## src/rtl/urv_multiply_if.sv

```systemverilog
// Decode/execute handshake bundle for the uRV iterative multiplier.
// slave = multiplier side, master = pipeline side.
interface urv_multiply_if;
  logic        x_stall_i;
  logic        x_kill_i;
  logic        x_stall_req_o;
  logic        d_valid_i;
  logic        d_is_multiply_i;
  logic [31:0] d_rs1_i;
  logic [31:0] d_rs2_i;
  logic [2:0]  d_fun_i;
  logic [31:0] x_rd_o;

  modport slave (
    input  x_stall_i, x_kill_i, d_valid_i, d_is_multiply_i,
    input  d_rs1_i, d_rs2_i, d_fun_i,
    output x_stall_req_o, x_rd_o
  );

  modport master (
    output x_stall_i, x_kill_i, d_valid_i, d_is_multiply_i,
    output d_rs1_i, d_rs2_i, d_fun_i,
    input  x_stall_req_o, x_rd_o
  );
endinterface

```

## src/rtl/urv_multiply.sv

```systemverilog
// Iterative radix-2 shift-add 32x32 multiplier (MUL/MULH/MULHSU/MULHU).
// Optional zero-operand shortcut: define URV_MUL_ZERO_BYPASS_EN.
module urv_multiply (
  input  logic          clk_i,
  input  logic          rst_i,
  urv_multiply_if.slave bus
);

  typedef enum logic [2:0] {
    S_IDLE,
    S_NEG_A,
    S_NEG_B,
    S_ITER,
    S_RESULT,
    S_DONE
  } state_t;

  // The original 6-bit state counter is split into a phase plus a 5-bit
  // iteration count; cycle-by-cycle timing is unchanged.
  state_t      r_state;
  state_t      w_state_next;
  logic [4:0]  r_iter;

  logic [31:0] r_mcand;
  logic [31:0] r_hi;
  logic [31:0] r_lo;
  logic        r_sign_a;
  logic        r_sign_b;
  logic        r_neg;
  logic        r_is_high;
  logic [31:0] r_rd;

  logic        w_start;
  logic        w_sign_a;
  logic        w_sign_b;
  logic        w_zero_op;
  logic [32:0] w_sum;

  assign w_start  = !bus.x_stall_i && !bus.x_kill_i && bus.d_valid_i && bus.d_is_multiply_i;
  assign w_sign_a = bus.d_rs1_i[31] & ((bus.d_fun_i == 3'd1) | (bus.d_fun_i == 3'd2));
  assign w_sign_b = bus.d_rs2_i[31] & (bus.d_fun_i == 3'd1);

`ifdef URV_MUL_ZERO_BYPASS_EN
  assign w_zero_op = (bus.d_rs1_i == '0) | (bus.d_rs2_i == '0);
`else
  assign w_zero_op = 1'b0;
`endif

  assign w_sum = {1'b0, r_hi} + (r_lo[0] ? {1'b0, r_mcand} : 33'd0);

  assign bus.x_stall_req_o = w_start | ((r_state != S_IDLE) & (r_state != S_DONE));
  assign bus.x_rd_o        = r_rd;

  always_ff @(posedge clk_i) begin
    if (rst_i) r_state <= S_IDLE;
    else       r_state <= w_state_next;
  end

  always_comb begin
    w_state_next = r_state;
    case (r_state)
      S_IDLE:   if (w_start) w_state_next = w_zero_op ? S_RESULT : S_NEG_A;
      S_NEG_A:  w_state_next = S_NEG_B;
      S_NEG_B:  w_state_next = S_ITER;
      S_ITER:   if (r_iter == 5'd31) w_state_next = S_RESULT;
      S_RESULT: w_state_next = S_DONE;
      S_DONE:   w_state_next = S_IDLE;
      default:  w_state_next = S_IDLE;
    endcase
  end

  always_ff @(posedge clk_i) begin
    if (rst_i) begin
      r_iter    <= '0;
      r_mcand   <= '0;
      r_hi      <= '0;
      r_lo      <= '0;
      r_sign_a  <= 1'b0;
      r_sign_b  <= 1'b0;
      r_neg     <= 1'b0;
      r_is_high <= 1'b0;
      r_rd      <= '0;
    end else begin
      case (r_state)
        S_IDLE: begin
          r_iter <= '0;
          if (w_start) begin
            r_mcand   <= bus.d_rs1_i;
            r_lo      <= w_zero_op ? '0 : bus.d_rs2_i;
            r_hi      <= '0;
            r_sign_a  <= w_sign_a;
            r_sign_b  <= w_sign_b;
            r_neg     <= w_zero_op ? 1'b0 : (w_sign_a ^ w_sign_b);
            r_is_high <= (bus.d_fun_i != 3'd0);
          end
        end
        S_NEG_A: if (r_sign_a) r_mcand <= -r_mcand;
        S_NEG_B: if (r_sign_b) r_lo <= -r_lo;
        S_ITER: begin
          r_hi   <= w_sum[32:1];
          r_lo   <= {w_sum[0], r_lo[31:1]};
          r_iter <= r_iter + 5'd1;
        end
        // High word of the negated 64-bit product: the +1 only carries into
        // the high half when the low half is all zeros.
        S_RESULT: begin
          if (!r_is_high)  r_rd <= r_lo;
          else if (r_neg)  r_rd <= ~r_hi + {31'd0, (r_lo == '0)};
          else             r_rd <= r_hi;
        end
        default: ;
      endcase
    end
  end

endmodule

```

## src/flat_wrapper.sv

```systemverilog
// flat-port wrapper written by rule: the top's interface ports become plain ports
module urv_multiply_flat 
  (clk_i, rst_i, bus_x_stall_i, bus_x_kill_i, bus_d_valid_i, bus_d_is_multiply_i, bus_d_rs1_i, bus_d_rs2_i, bus_d_fun_i, bus_x_stall_req_o, bus_x_rd_o);
  urv_multiply_if bus_i ();
  input  logic clk_i;
  input  logic rst_i;
  input wire logic [$bits(bus_i.x_stall_i)-1:0] bus_x_stall_i;
  input wire logic [$bits(bus_i.x_kill_i)-1:0] bus_x_kill_i;
  input wire logic [$bits(bus_i.d_valid_i)-1:0] bus_d_valid_i;
  input wire logic [$bits(bus_i.d_is_multiply_i)-1:0] bus_d_is_multiply_i;
  input wire logic [$bits(bus_i.d_rs1_i)-1:0] bus_d_rs1_i;
  input wire logic [$bits(bus_i.d_rs2_i)-1:0] bus_d_rs2_i;
  input wire logic [$bits(bus_i.d_fun_i)-1:0] bus_d_fun_i;
  output wire logic [$bits(bus_i.x_stall_req_o)-1:0] bus_x_stall_req_o;
  output wire logic [$bits(bus_i.x_rd_o)-1:0] bus_x_rd_o;
  assign bus_i.x_stall_i = bus_x_stall_i;
  assign bus_i.x_kill_i = bus_x_kill_i;
  assign bus_i.d_valid_i = bus_d_valid_i;
  assign bus_i.d_is_multiply_i = bus_d_is_multiply_i;
  assign bus_i.d_rs1_i = bus_d_rs1_i;
  assign bus_i.d_rs2_i = bus_d_rs2_i;
  assign bus_i.d_fun_i = bus_d_fun_i;
  assign bus_x_stall_req_o = bus_i.x_stall_req_o;
  assign bus_x_rd_o = bus_i.x_rd_o;
  urv_multiply u_core (.clk_i(clk_i), .rst_i(rst_i), .bus(bus_i));
endmodule
```

## config.mk

```make
export PLATFORM = asap7
export DESIGN_NAME = urv_multiply_flat
export DESIGN_NICKNAME = d
export VERILOG_FILES = /design/src/rtl/urv_multiply_if.sv /design/src/rtl/urv_multiply.sv /design/src/flat_wrapper.sv
export SDC_FILE = /design/constraint.sdc
export NUM_CORES = 1
export LEC_CHECK = 0
export ABC_AREA = 1
export BUFFER_PORTS_ARGS = -buffer_cell BUFx2_ASAP7_75t_R
export CAP_MARGIN = 30
export CORE_ASPECT_RATIO = 1.25
export CORE_MARGIN = 0.75
export CORE_UTILIZATION = 62
export CORNER = TC
export DETAILED_ROUTE_END_ITERATION = 8
export PLACE_DENSITY = 0.95
export SLEW_MARGIN = 5
export SYNTH_ARGS = -nofsm -noshare
export SYNTH_HDL_FRONTEND = slang
export SYNTH_SLANG_ARGS = --single-unit
```

## constraint.sdc

```tcl
# times in ps, capacitances in fF
create_clock -name clk_i -period 470 [get_ports clk_i]
set_input_delay 23.5 -clock clk_i [delete_from_list [all_inputs] [get_ports clk_i]]
set_output_delay 23.5 -clock clk_i [all_outputs]
set_load 2 [all_outputs]
```

## asap7_excerpts/config.mk

```make
# Some lines of asap7/config.mk
# The design's config.mk overrides what is set with ?=.
export DONT_USE_CELLS          = *x1p*_ASAP7* *xp*_ASAP7*
export DONT_USE_CELLS          += SDF* ICG*
export MIN_ROUTING_LAYER       ?= M2
export MIN_CLK_ROUTING_LAYER   ?= M4
export MAX_ROUTING_LAYER       ?= M7
```

## asap7_excerpts/tech.lef

```lef
# Some lines of asap7/lef/asap7_tech_1x_201209.lef
LAYER M1
  TYPE ROUTING ;
  DIRECTION VERTICAL ;
  PITCH 0.036 ;
  WIDTH 0.018 ;
END M1
LAYER M2
  TYPE ROUTING ;
  DIRECTION HORIZONTAL ;
  WIDTH 0.018 ;
  PITCH 0.045 0.036 ;
END M2
LAYER M3
  TYPE ROUTING ;
  DIRECTION VERTICAL ;
  PITCH 0.036 ;
  WIDTH 0.018 ;
END M3
LAYER M4
  TYPE ROUTING ;
  DIRECTION HORIZONTAL ;
  PITCH 0.048 ;
  WIDTH 0.024 ;
END M4
LAYER M5
  TYPE ROUTING ;
  DIRECTION VERTICAL ;
  PITCH 0.048 ;
  WIDTH 0.024 ;
END M5
LAYER M6
  TYPE ROUTING ;
  DIRECTION HORIZONTAL ;
  PITCH 0.064 ;
  WIDTH 0.032 ;
END M6
LAYER M7
  TYPE ROUTING ;
  DIRECTION VERTICAL ;
  PITCH 0.064 ;
  WIDTH 0.032 ;
  TYPE ROUTING ;
  DIRECTION VERTICAL ;
END M7
# Some lines of asap7/lef/asap7sc7p5t_28_R_1x_220121a.lef
SITE asap7sc7p5t
  CLASS CORE ;
  SIZE 0.054 BY 0.270 ;
END asap7sc7p5t
```

## asap7_excerpts/setRC.tcl

```tcl
# Some lines of asap7/setRC.tcl
# kohm/um and fF/um, for estimates until the routed wires are extracted.
set_layer_rc -layer M2 -resistance 4.62311E-02 -capacitance 1.84542E-01
set_layer_rc -layer M3 -resistance 3.63251E-02 -capacitance 1.53955E-01
set_layer_rc -layer M4 -resistance 2.03083E-02 -capacitance 1.89434E-01
set_layer_rc -layer M5 -resistance 1.93005E-02 -capacitance 1.71593E-01
set_layer_rc -layer M6 -resistance 1.18619E-02 -capacitance 1.76146E-01
set_layer_rc -layer M7 -resistance 1.25311E-02 -capacitance 1.47030E-01
set_wire_rc -signal -resistance 3.23151E-02 -capacitance 1.73323E-01
set_wire_rc -clock -resistance 5.13971E-02 -capacitance 1.44549E-01
```

## asap7_excerpts/cells.lib

```liberty
/* An excerpt, not the whole library; the values are those that the flow read. It holds, for a
   selection of cell families, the type with the most instances after synthesis of run 1. It also
   covers part of the worst setup path after synthesis of run 1. Delay tables are given for some
   arcs of that path, cut to the rows and columns near its slews and loads. The other tables are
   samples, cut to their first index points. All files have the units and conditions of the first.
   Everything else is left out. */
/* asap7/lib/NLDM/asap7sc7p5t_AO_RVT_TT_nldm_211120.lib.gz */
library (asap7sc7p5t_AO_RVT_TT_nldm_211120) {
  delay_model : table_lookup;
  capacitive_load_unit (1,ff);
  leakage_power_unit : "1pW";
  time_unit : "1ps";
  voltage_unit : "1V";
  nom_temperature : 25;
  nom_voltage : 0.7;
  operating_conditions (PVT_0P7V_25C) {
    process : 1;
    temperature : 25;
    voltage : 0.7;
  }
  cell (AO21x1_ASAP7_75t_R) {
    area : 0.08748;
    leakage_power () {
      value : 121.333;
    }
    pin (Y) {
      direction : output;
      function : "(A1 * A2) + (B)";
    }
    pin (A1) {
      direction : input;
      capacitance : 0.556025;
    }
    pin (A2) {
      direction : input;
      capacitance : 0.57002;
    }
    pin (B) {
      direction : input;
      capacitance : 0.570737;
    }
  }
}
/* asap7/lib/NLDM/asap7sc7p5t_INVBUF_RVT_TT_nldm_220122.lib.gz */
library (asap7sc7p5t_INVBUF_RVT_TT_nldm_211120) {
  lu_table_template (delay_template_7x7_x1) {
    variable_1 : input_net_transition;
    variable_2 : total_output_net_capacitance;
  }
  cell (BUFx3_ASAP7_75t_R) {
    area : 0.08748;
    pin (Y) {
      direction : output;
      function : "A";
      timing () {
        related_pin : "A";
        timing_sense : positive_unate;
        timing_type : combinational;
        cell_rise (delay_template_7x7_x1) {
          index_1 ("5, 10, 20, 40");
          index_2 ("2.88, 5.76, 11.52");
          values ( \
            "17.743, 21.9643, 29.8402", \
            "19.5031, 23.7218, 31.6066", \
            "22.7706, 26.961, 34.7612", \
            "28.069, 32.3295, 40.228" \
          );
        }
      }
    }
    pin (A) {
      direction : input;
      capacitance : 0.62959;
    }
  }
  cell (INVx1_ASAP7_75t_R) {
    area : 0.04374;
    leakage_power () {
      value : 51.1588;
    }
    pin (Y) {
      direction : output;
      function : "!A";
    }
    pin (A) {
      direction : input;
      capacitance : 0.619928;
    }
  }
}
/* asap7/lib/NLDM/asap7sc7p5t_OA_RVT_TT_nldm_211120.lib.gz */
library (asap7sc7p5t_OA_RVT_TT_nldm_211120) {
  lu_table_template (delay_template_7x7_x1) {
    variable_1 : input_net_transition;
    variable_2 : total_output_net_capacitance;
  }
  cell (OAI21x1_ASAP7_75t_R) {
    area : 0.11664;
    pin (Y) {
      direction : output;
      function : "(!A1 * !A2) + (!B)";
      timing () {
        related_pin : "A1";
        timing_sense : negative_unate;
        timing_type : combinational;
        cell_rise (delay_template_7x7_x1) {
          index_1 ("20, 40");
          index_2 ("0.72, 1.44, 2.88");
          values ( \
            "14.9952, 18.023, 23.7343", \
            "19.4931, 23.4895, 30.292" \
          );
        }
      }
    }
    pin (A1) {
      direction : input;
      capacitance : 1.1124;
    }
    pin (A2) {
      direction : input;
      capacitance : 0.952497;
    }
    pin (B) {
      direction : input;
      capacitance : 1.25069;
    }
  }
}
/* asap7/lib/NLDM/asap7sc7p5t_SEQ_RVT_TT_nldm_220123.lib */
library (asap7sc7p5t_SEQ_RVT_TT_nldm_220123) {
  lu_table_template (delay_template_7x7) {
    variable_1 : input_net_transition;
    variable_2 : total_output_net_capacitance;
  }
  power_lut_template (passive_power_template_7x1) {
    variable_1 : input_transition_time;
  }
  cell (DFFHQNx1_ASAP7_75t_R) {
    area : 0.2916;
    leakage_power () {
      value : 229.737;
    }
    pin (QN) {
      direction : output;
      function : "IQN";
      timing () {
        related_pin : "CLK";
        timing_sense : non_unate;
        timing_type : rising_edge;
        cell_fall (delay_template_7x7) {
          index_1 ("5, 10, 20");
          index_2 ("0.72, 1.44");
          values ( \
            "45.3965, 50.6291", \
            "47.1353, 52.3665", \
            "50.4067, 55.6394" \
          );
        }
      }
    }
    pin (CLK) {
      direction : input;
      capacitance : 0.474736;
      internal_power () {
        when : "(!D * !QN)";
        fall_power (passive_power_template_7x1) {
          index_1 ("5, 10");
          values ( \
            "0.573837, 0.570405" \
          );
        }
      }
    }
    pin (D) {
      direction : input;
      capacitance : 0.558822;
    }
    ff (IQN,IQNN) {
      clocked_on : "CLK";
      next_state : "!D";
    }
  }
}
/* asap7/lib/NLDM/asap7sc7p5t_SIMPLE_RVT_TT_nldm_211120.lib.gz */
library (asap7sc7p5t_SIMPLE_RVT_TT_nldm_211120) {
  lu_table_template (delay_template_7x7_x1) {
    variable_1 : input_net_transition;
    variable_2 : total_output_net_capacitance;
  }
  power_lut_template (power_template_7x7_x1) {
    variable_1 : input_transition_time;
    variable_2 : total_output_net_capacitance;
  }
  cell (AND3x2_ASAP7_75t_R) {
    area : 0.10206;
    pin (Y) {
      direction : output;
      function : "(A * B * C)";
      timing () {
        related_pin : "A";
        timing_sense : positive_unate;
        timing_type : combinational;
        cell_rise (delay_template_7x7_x1) {
          index_1 ("20, 40, 80");
          index_2 ("2.88, 5.76, 11.52");
          values ( \
            "35.2807, 42.2934, 54.6271", \
            "40.9843, 48.0089, 60.3513", \
            "49.5315, 56.6829, 69.2757" \
          );
        }
      }
    }
    pin (A) {
      direction : input;
      capacitance : 0.590458;
    }
    pin (B) {
      direction : input;
      capacitance : 0.550805;
    }
    pin (C) {
      direction : input;
      capacitance : 0.584114;
    }
  }
  cell (NAND2x1_ASAP7_75t_R) {
    area : 0.08748;
    leakage_power () {
      value : 91.2355;
    }
    pin (Y) {
      direction : output;
      function : "(!A) + (!B)";
      timing () {
        related_pin : "B";
        timing_sense : negative_unate;
        timing_type : combinational;
        cell_fall (delay_template_7x7_x1) {
          index_1 ("5, 10, 20");
          index_2 ("0.72, 1.44");
          values ( \
            "6.5223, 8.65977", \
            "8.14373, 10.2745", \
            "10.2158, 13.1088" \
          );
        }
      }
      internal_power () {
        related_pin : "B";
        rise_power (power_template_7x7_x1) {
          index_1 ("5, 10, 20");
          index_2 ("0.72, 1.44, 2.88");
          values ( \
            "0.193895, 0.201608, 0.207855", \
            "0.186267, 0.19231, 0.1993", \
            "0.178721, 0.183319, 0.190284" \
          );
        }
      }
    }
    pin (A) {
      direction : input;
      capacitance : 0.990183;
    }
    pin (B) {
      direction : input;
      capacitance : 0.990331;
    }
  }
  cell (NOR2x1_ASAP7_75t_R) {
    area : 0.08748;
    pin (Y) {
      direction : output;
      function : "(!A * !B)";
      timing () {
        related_pin : "B";
        timing_sense : negative_unate;
        timing_type : combinational;
        cell_fall (delay_template_7x7_x1) {
          index_1 ("20, 40, 80");
          index_2 ("1.44, 2.88");
          values ( \
            "14.8341, 19.867", \
            "19.5744, 26.2043", \
            "25.9605, 35.1044" \
          );
        }
      }
    }
    pin (A) {
      direction : input;
      capacitance : 1.00136;
    }
    pin (B) {
      direction : input;
      capacitance : 1.01718;
    }
  }
  cell (OR2x2_ASAP7_75t_R) {
    area : 0.08748;
    pin (Y) {
      direction : output;
      function : "(A) + (B)";
      timing () {
        related_pin : "B";
        timing_sense : positive_unate;
        timing_type : combinational;
        cell_rise (delay_template_7x7_x1) {
          index_1 ("10, 20, 40");
          index_2 ("1.44, 2.88");
          values ( \
            "19.582, 23.0386", \
            "22.9323, 26.2979", \
            "28.5069, 31.9444" \
          );
        }
      }
    }
    pin (A) {
      direction : input;
      capacitance : 0.506717;
    }
    pin (B) {
      direction : input;
      capacitance : 0.520764;
    }
  }
}
```

; ---- Yosys cells after proc, flatten, opt, wreduce, memory -nomap -nowiden
; Index checks and enable logic that the tools add are counted.
[word_totals]
register_bits = 140
in_bits = 73
output_inout_bits = 33
wordCells = 66
[classes]
n_addsub = 5
eq_ne = 12
n_mux = 15
bitwise_logic = 7
reduce_logical = 17
[ops]
columns = operator, count
row1 = $mux W32, 8
row2 = $pmux W32 S2, 2
row3 = $pmux W32 S3, 1
row4 = $neg A32 Y32, 2
row5 = $add A32 B33 Y33, 1
row6 = $add A32 B1 Y32, 1
row7 = $logic_not A32 Y1, 1
row8 = $not A32 Y32, 1
row9 = $pmux W3 S5, 1
row10 = $pmux W5 S2, 1
row11 = $eq A3 B2 Y1 const B, 3
row12 = $reduce_bool A3 Y1, 3
row13 = $ne A2 B1 Y1 const B, 4
row14 = $eq A3 B1 Y1 const B, 2
row15 = $mux W3, 2
row16 = $reduce_and A2 Y1, 3
row17 = $reduce_and A3 Y1, 2
row18 = $add A5 B1 Y5 const B, 1
row19 = $eq A5 B5 Y1 const B, 1
row20 = $reduce_bool A2 Y1, 2
row21 = $and A1 B1 Y1, 3
row22 = $eq A3 B3 Y1 const B, 1
row23 = $logic_and A1 B1 Y1, 3
row24 = $logic_not A3 Y1, 1
row25 = other kinds (4), 6

; ---- Logic depth before layout (Yosys ltp)
; Gate-level depths: netlist of run 1.
[depth]
depth_word = 6
depth_mapped = 15
mapped_depth_nobuf = 14

; ---- Worst setup path after synthesis of run 1
; Ideal clock, no wire load.
[synth_path]
path_type = reg2reg
from = register u_core.r_lo[0]
to = register u_core.r_hi[27]
setup_time_ps = 21.5
arrival_time_ps = 352.5
t_required_ps = 448.5
slack_ps = 96.0
stages_incl_launch_ff = 14
n_path_buf = 2
cell_sequence = DFFHQNx1 -> BUFx6f -> INVx5 -> BUFx3 -> AND3x2 -> FAx1 -> OR3x1 -> NAND2x1 -> AND3x1 -> NOR2x1 -> OAI21x1 -> OR2x2 -> NAND2x1 -> AOI21x1
[synth_between]
elab_chain_cells = 3
[synth_lines]
columns = element, line_no
row1 = start: declaration, urv_multiply.sv:26  ; logic [31:0] r_lo;
row2 = start signal: assignment, urv_multiply.sv:89  ; r_lo <= w_zero_op ? '0 : bus.d_rs2_i;
row3 = start signal: assignment, urv_multiply.sv:98  ; S_NEG_B: if (r_sign_b) r_lo <= -r_lo;
row4 = start signal: assignment, urv_multiply.sv:101  ; r_lo <= {w_sum[0], r_lo[31:1]};
row5 = $mux W32, urv_multiply.sv:49  ; assign w_sum = {1'b0, r_hi} + (r_lo[0] ? {1'b0, r_mcand} : 33'd0);
row6 = $add A32 B33 Y33, urv_multiply.sv:49
row7 = $pmux W32 S2, urv_multiply.sv:84  ; case (r_state)
row8 = end signal: assignment, urv_multiply.sv:100  ; r_hi <= w_sum[32:1];
row9 = end: declaration, urv_multiply.sv:25  ; logic [31:0] r_hi;
; Every way passes these cells.
; A chain may end at the register's enable or synchronous reset.

; ---- Worst setup path after layout of run 1
[layout_path]
from = register u_core.r_lo[0]
to = register u_core.r_hi[18]
; Same word-level chain as after synthesis.

; ---- Use of the excerpt's cells after synthesis of run 1
[synth_cells_by_type]
columns = cell, count, total_area_um2
row1 = INVx1, 253, 11.066
row2 = NAND2x1, 170, 14.872
row3 = AO21x1, 166, 14.522
row4 = DFFHQNx1, 140, 40.824
row5 = NOR2x1, 103, 9.010
row6 = OAI21x1, 92, 10.731
row7 = BUFx3, 6, 0.525
row8 = AND3x2, 1, 0.102
row9 = OR2x2, 1, 0.087
row10 = other types (31), 723, 79.315
row11 = all cells, 1655, 181.054

; ---- Slew, load and delay along the worst setup path after synthesis of run 1
; Ideal clock, no wire load.
[synth_launch]
path_type = reg2reg
launch_clk_at_ps = 0.0
[synth_arcs]
columns = cell, arc, edges, input_transition_ps, load_cap_fF, arc_delay_ps
row1 = DFFHQNx1, CLK -> QN, rise -> fall, 0.0, 1.20, 47.2
row2 = BUFx6f, A -> Y, fall -> fall, 22.9, 8.42, 26.1
row3 = INVx5, A -> Y, fall -> rise, 14.5, 5.22, 11.3
row4 = BUFx3, A -> Y, rise -> rise, 13.2, 5.59, 24.5
row5 = AND3x2, A -> Y, rise -> rise, 20.6, 3.17, 36.1
row6 = FAx1, B -> CON, rise -> fall, 22.5, 2.20, 30.0
row7 = OR3x1, C -> Y, fall -> fall, 42.6, 2.10, 41.6
row8 = NAND2x1, B -> Y, fall -> rise, 21.5, 1.98, 19.5
row9 = AND3x1, A -> Y, rise -> rise, 25.1, 1.97, 33.4
row10 = NOR2x1, B -> Y, rise -> fall, 23.5, 2.62, 20.0
row11 = OAI21x1, A1 -> Y, fall -> rise, 26.1, 1.48, 19.9
row12 = OR2x2, B -> Y, rise -> rise, 24.1, 0.99, 23.0
row13 = NAND2x1, B -> Y, rise -> fall, 9.4, 0.96, 8.7
row14 = AOI21x1, A2 -> Y, fall -> rise, 11.3, 0.56, 11.3
[synth_capture]
arrival_time_ps = 352.5
t_required_ps = 448.5
slack_ps = 96.0

==> impl_metrics.tcl, run 1 <==
set metrics [dict create \
    status "completed" \
    ant_nets 0 \
    vias_per_cell 8.13 \
    tightest_slew_ps 216 \
    setup_viol 0 \
    cp_max_fo 39 \
    gp_congestion 0.637 \
    layout_common_cells "INVx1 (252), BUFx2 (243), NAND2x1 (170), AO21x1 (165)" \
    drt_iter0_drc 371 \
    ys_seq_elements 140 \
    r2r_cells 13 \
    setup_slack_ps 20.9 \
    total_power_uw 2090 \
    htreeDepth 4 \
    worst_ep_required_time_ps 536 \
    crit_end "u_core.r_hi[18]" \
    wl_per_cell_um 2.51 \
    yosysTopAreaCell "DFFHQNx1" \
    dr_total_vias 16300 \
    placed_cell_area_um2 188 \
    cts_root_buf "BUFx4" \
    layout_commonest_cell "INVx1" \
    hp-class "in -> reg" \
    critPathArrivalTime_ps 515 \
    skew_ps 9.16 \
    timing.rr.start "u_core.r_lo[0]" \
    area_growth_pct 12.7 \
    grt_pass1_vias 15200 \
    ys_top_cells_by_area "DFFHQNx1 (23%), AOI21x1 (9.0%), NAND2x1 (8.2%)" \
    r2r_end "u_core.r_hi[18]" \
    hold_viol_final 0 \
    cts_resized 0 \
    die_w_um 16.8 \
    power_leakage_uw 0.203 \
    grt_max_degree 64 \
    synth_cell_types 40 \
    cts_tree "built" \
    synth_nets 1729 \
    cts_hold_buffers 133 \
    endpoint_kind "flop" \
    port_buffers 105 \
    syn_avg_cell_area_um2 0.109 \
    grt-ovfl-total 0 \
    dp_hpwl_um 3390 \
    drv_slew 0 \
    cp-startpoint "u_core.r_lo[0]" \
    fin_nets 1924 \
    ys.flop_type "DFFHQNx1" \
    rows 70 \
    drive_above_1_share_pct 31.0 \
    finalCritPeriodShare_pct 95.6 \
    netlist_area_um2 181 \
    p_per_area_nw_per_um2 10200 \
    grt_usage_pct 17.2 \
    seq_area_frac_synth_pct 22.5 \
    cp-start-kind "flop" \
    path_class "reg -> reg" \
    cap_violations 0 \
    post-route-min-period_ps 449 \
    max_freq_mhz 2230 \
    cts_buffers 17 \
    grt_pass1_wl_um 7610 \
    dieArea_um2 346 \
    netlist_instances 1655 \
    die_y_um 20.6 \
    synth_top_area_share_pct 22.5 \
    antenna_cells 0 \
    cts.sinks 140 \
    pin_count 106 \
    r2r_slack_ps 21 \
    relSlewSlack_pct 32.4 \
    rsz0062_at_grt "no" \
    clk_pin_slew_worst_paths_ps 16 \
    design_area_um2 204 \
    cts_setup_buffers 0 \
    yosys_warnings 1 \
    core-area_um2 288 \
    drtPass1Iterations 4 \
    cts_buffer_depth 2 \
    routed_wl_um 5020 \
    clk_latency_ps 92 \
    dpl_worst_slack_ps 45.6 \
    ir_drop_v 0.00634 \
    initial_utilization_pct 62.9 \
    async_reset_ff_share_pct 0 \
    setup_tns_ps 0 \
    drc 0 \
]
power breakdown:
| part | internal, uW | total [uW] | switching (uW) |
|---|---|---|---|
| combinational | 407 | 1050 | 641 |
| sequential | 499 | 637 | 138 |
| clock | 250 | 404 | 155 |
| total | 1160 | 2090 | 934 |
sequential cells by signal, indices dropped and copies added, names as in the netlist:
register	flops
u_core.bus.x_rd_o	32
u_core.r_hi	32
u_core.r_is_high	1
u_core.r_iter	5
u_core.r_lo	32
u_core.r_mcand	32
u_core.r_neg	1
u_core.r_sign_a	1
u_core.r_sign_b	1
u_core.r_state	3
layout make-up:
type	count	area, um2
clock buffer	27	5.57
clock inverter	4	0.379
fill	1175	83.8
inverter	262	11.6
multi-input combinational	1165	122
sequential	140	40.8
tap	140	4.08
timing repair buffer	264	19.7
cell families after synthesis:
group	share of synthesized area, %
flip-flops	22.5
buffers and inverters	10.2
adder cells (fa/ha/maj)	0.113
XOR/XNOR	3.64
AO/OA/AOI/OAI	34.8
AND/OR/NAND/NOR	28.7
worst max-delay path, cell delays in order (launching register included):
cell and delay [ps]:
DFFHQNx1 79, BUFx3 64, OA21x2 45, NOR2x1 15, INVx1 25, NOR2x1 23
AND2x2 27, NAND2x2 18, NAND2x1 16, AOI21x1 20, OAI21x1 22, AOI21x1 21
OAI21x1 17, AOI21x1 15
cell usage after synthesis, drive strengths merged (43+ instances only):
cell,count
AO21,167
AND3,43
INV,262
DFFHQN,140
OAI21,92
OR3,67
AND2,110
NAND2,177
AOI21,140
BUF,88
OA21,89
NOR2,107
how the worst min path moves through the flow:
stage	slack (ps)	start	cells past startpoint	to
detailed placement	52	bus_d_rs1_i[11]	3	u_core.r_mcand[11]
global route	0.007	bus_d_rs2_i[16]	4	u_core.r_lo[16]
global placement	51	bus_d_rs1_i[11]	3	u_core.r_mcand[11]
floorplan	33	bus_d_rs1_i[11]	2	u_core.r_mcand[11]
finish	1	bus_d_rs1_i[10]	5	u_core.r_mcand[10]
CTS	0.3	bus_d_rs2_i[30]	4	u_core.r_lo[30]
metrics by stage:
stage / hold WS [ps] / cells / util, %
finish: 0.964 / 2002 / 70.9
detailed placement: 51.5 / 1833 / 65.3
floorplan: 32.6 / 1655 / -
global placement: 50.9 / 1833 / 65.3
global route: 0.00697 / 2002 / 70.9
CTS: 0.251 / 1997 / 70.8
routing by layer:
| layer | track usage (%) | vias to the layer above | wire length [um] |
|---|---|---|---|
| M1 | - | 5897 | - |
| M2 | 31.9 | 8267 | 1320 |
| M3 | 39.1 | 1713 | 2680 |
| M4 | 4.30 | 389 | 665 |
| M5 | 7.73 | 12 | 345 |
| M6 | 0.0185 | 0 | 7 |
| M7 | 0.226 | - | 0 |
Note: power is estimated with default switching activity, not from simulation.
==> run 2, diff against run 1 <==
Settings changed: CAP_MARGIN 30 to 20, CTS_BUF_LIST set to BUFx16f_ASAP7_75t_R, GPL_TIMING_DRIVEN set to 0.
==> run 2 against run 1 <==
Effect of this change: die area unchanged; flip-flop and latch count unchanged; worst setup slack better by 17 ps; largest cell class unchanged.
==> impl_metrics.tcl, run 2 (synthesis gave the netlist of run 1 again) <==
set metrics [dict create \
    status "completed" \
    rsz0062_at_grt "no" \
    htreeDepth 4 \
    crit_chain "BUFx6f > INVx5 > BUFx3 > AND3x2 > FAx1 > OR3x1 > NAND2x1 > AND3x1 > NOR2x1 > OAI21x1 > OR2x2 > NAND2x1 > AOI21x1" \
    register_area_um2 40.8 \
    worst-path-buf-inv 3 \
    cpPeakStageDelay_ps 53 \
    cts_buffer_depth 2 \
    total_power_uw 2180 \
    p_per_area_nw_per_um2 10800 \
    critPathArrivalTime_ps 477 \
    tightest_slew_ps 100 \
    multi_input_area_um2 122 \
    die_y_um 20.6 \
    dieArea_um2 346 \
    slowest_stage "DFFHQNx1" \
    post-route-min-period_ps 432 \
    fillerInstances 1239 \
    crit_top_cell "NAND2x1" \
    grt_pass1_wl_um 7570 \
    fin_nets 1877 \
    layout_commonest_cell "INVx1" \
    path_class "reg -> reg" \
    pin_count 106 \
    cts.sinks 140 \
    area_growth_pct 11.7 \
    antenna_cells 0 \
    cts_root_buf "BUFx16f" \
    endpoint_kind "flop" \
    clk_pin_slew_worst_paths_ps 14 \
    drt_iter0_drc 311 \
    die_w_um 16.8 \
    dr_total_vias 16000 \
    grt_pass1_vias 14800 \
    cp-start-kind "flop" \
    setup_tns_ps 0 \
    layout_common_cells "INVx1 (253), BUFx2 (207), NAND2x1 (170), AO21x1 (166)" \
    cts_setup_buffers 0 \
    finalCritPeriodShare_pct 91.8 \
    initial_utilization_pct 62.9 \
    drtPass1Iterations 4 \
    hp-class "in -> reg" \
    rows 70 \
    drv_slew 0 \
    max_freq_mhz 2320 \
    relSlewSlack_pct 68.6 \
    clk_latency_ps 66 \
    hold_viol_final 0 \
    setup_viol 0 \
    wl_per_cell_um 2.57 \
    dp_hpwl_um 3840 \
    grt-ovfl-total 0 \
    ir_drop_v 0.00608 \
    core-area_um2 288 \
    crit_family "simple AND/OR/NAND/NOR gates" \
    worst_ep_required_time_ps 516 \
    vias_per_cell 8.18 \
    routed_wl_um 5020 \
    power_leakage_uw 0.203 \
    grt_usage_pct 17.4 \
    grt_max_degree 17 \
    cap_violations 0 \
    drc 0 \
    cts_buffers 17 \
    ant_nets 0 \
    gp_congestion 0.696 \
    skew_ps 10.9 \
    port_buffers 104 \
    drive_above_1_share_pct 29.1 \
    cp_max_fo 10 \
    cts_tree "built" \
]
## run 2: cell types whose count changed in the layout (fill, tap and decap cells not counted), sizes merged
cell	change
CKINVDC	+2
INV	+6
BUF	-55
## run 2: worst register-to-register path, stage delays in order (launching register included)
cell      delay (ps)
DFFHQNx1          53
BUFx6f            27
INVx5             17
BUFx3             34
AND3x2            42
FAx1              38
OR3x1             46
NAND2x1           26
AND3x1            38
NOR2x1            23
OAI21x1           24
OR2x2             26
NAND2x1           11
AOI21x1           13
## run 2: cell type report
cell class / count / share of cell area (%)
multi-input combinational: 1165 / 60.2
sequential: 140 / 20.2
inverter: 262 / 5.75
timing repair buffer: 129 / 4.65
buffer: 88 / 3.36
clock buffer: 19 / 3.01
tap: 140 / 2.02
clock inverter: 12 / 0.814
## run 2: where the power goes
| group | internal [uW] | leakage (uW) | switching, uW |
|---|---|---|---|
| clock | 291 | 0.0112 | 187 |
| sequential | 501 | 0.0310 | 114 |
| combinational | 410 | 0.161 | 675 |
| total | 1200 | 0.203 | 977 |
## run 2: timing repair
item | CTS | global route
hold buffers | 25 | 0
gates resized for setup | 0 | 0
endpoints found under the hold margin | 25 | 0
## run 2: path summary, 6_finish.rpt
check,endpoint,slack (ps),cells past startpoint,startpoint
setup / recovery,u_core.r_hi[27],38,13,u_core.r_lo[0]
hold / removal,u_core.r_lo[9],5,4,bus_d_rs2_i[9]
setup reg to reg,u_core.r_hi[27],38,13,u_core.r_lo[0]
hold reg to reg,u_core.r_sign_b,56,1,u_core.r_sign_b
## run 2: routing by layer
metal  global-route usage [%]  wire, um  up-vias
M1                          -         -     5802
M2                       32.2      1320     8367
M3                       39.6      2700     1540
M4                       3.86       644      278
M5                       7.90       341       11
M6                     0.0185         8        2
M7                      0.242         6        -
## run 2: stage by stage
| stage | instances | cell area, um2 | hold slack, ps | worst slack, ps | util, % |
|---|---|---|---|---|---|
| after floorplan | 1655 | 181 | 32.6 | 96.0 | - |
| after global placement | 1899 | 193 | 50.9 | 54.6 | 67.0 |
| after detailed placement | 1899 | 193 | 51.5 | 52.7 | 67.0 |
| after CTS | 1955 | 202 | 0.723 | 49.2 | 70.3 |
| after global routing | 1955 | 202 | 4.13 | 25.2 | 70.3 |
| final | 1955 | 202 | 5.36 | 38.4 | 70.3 |
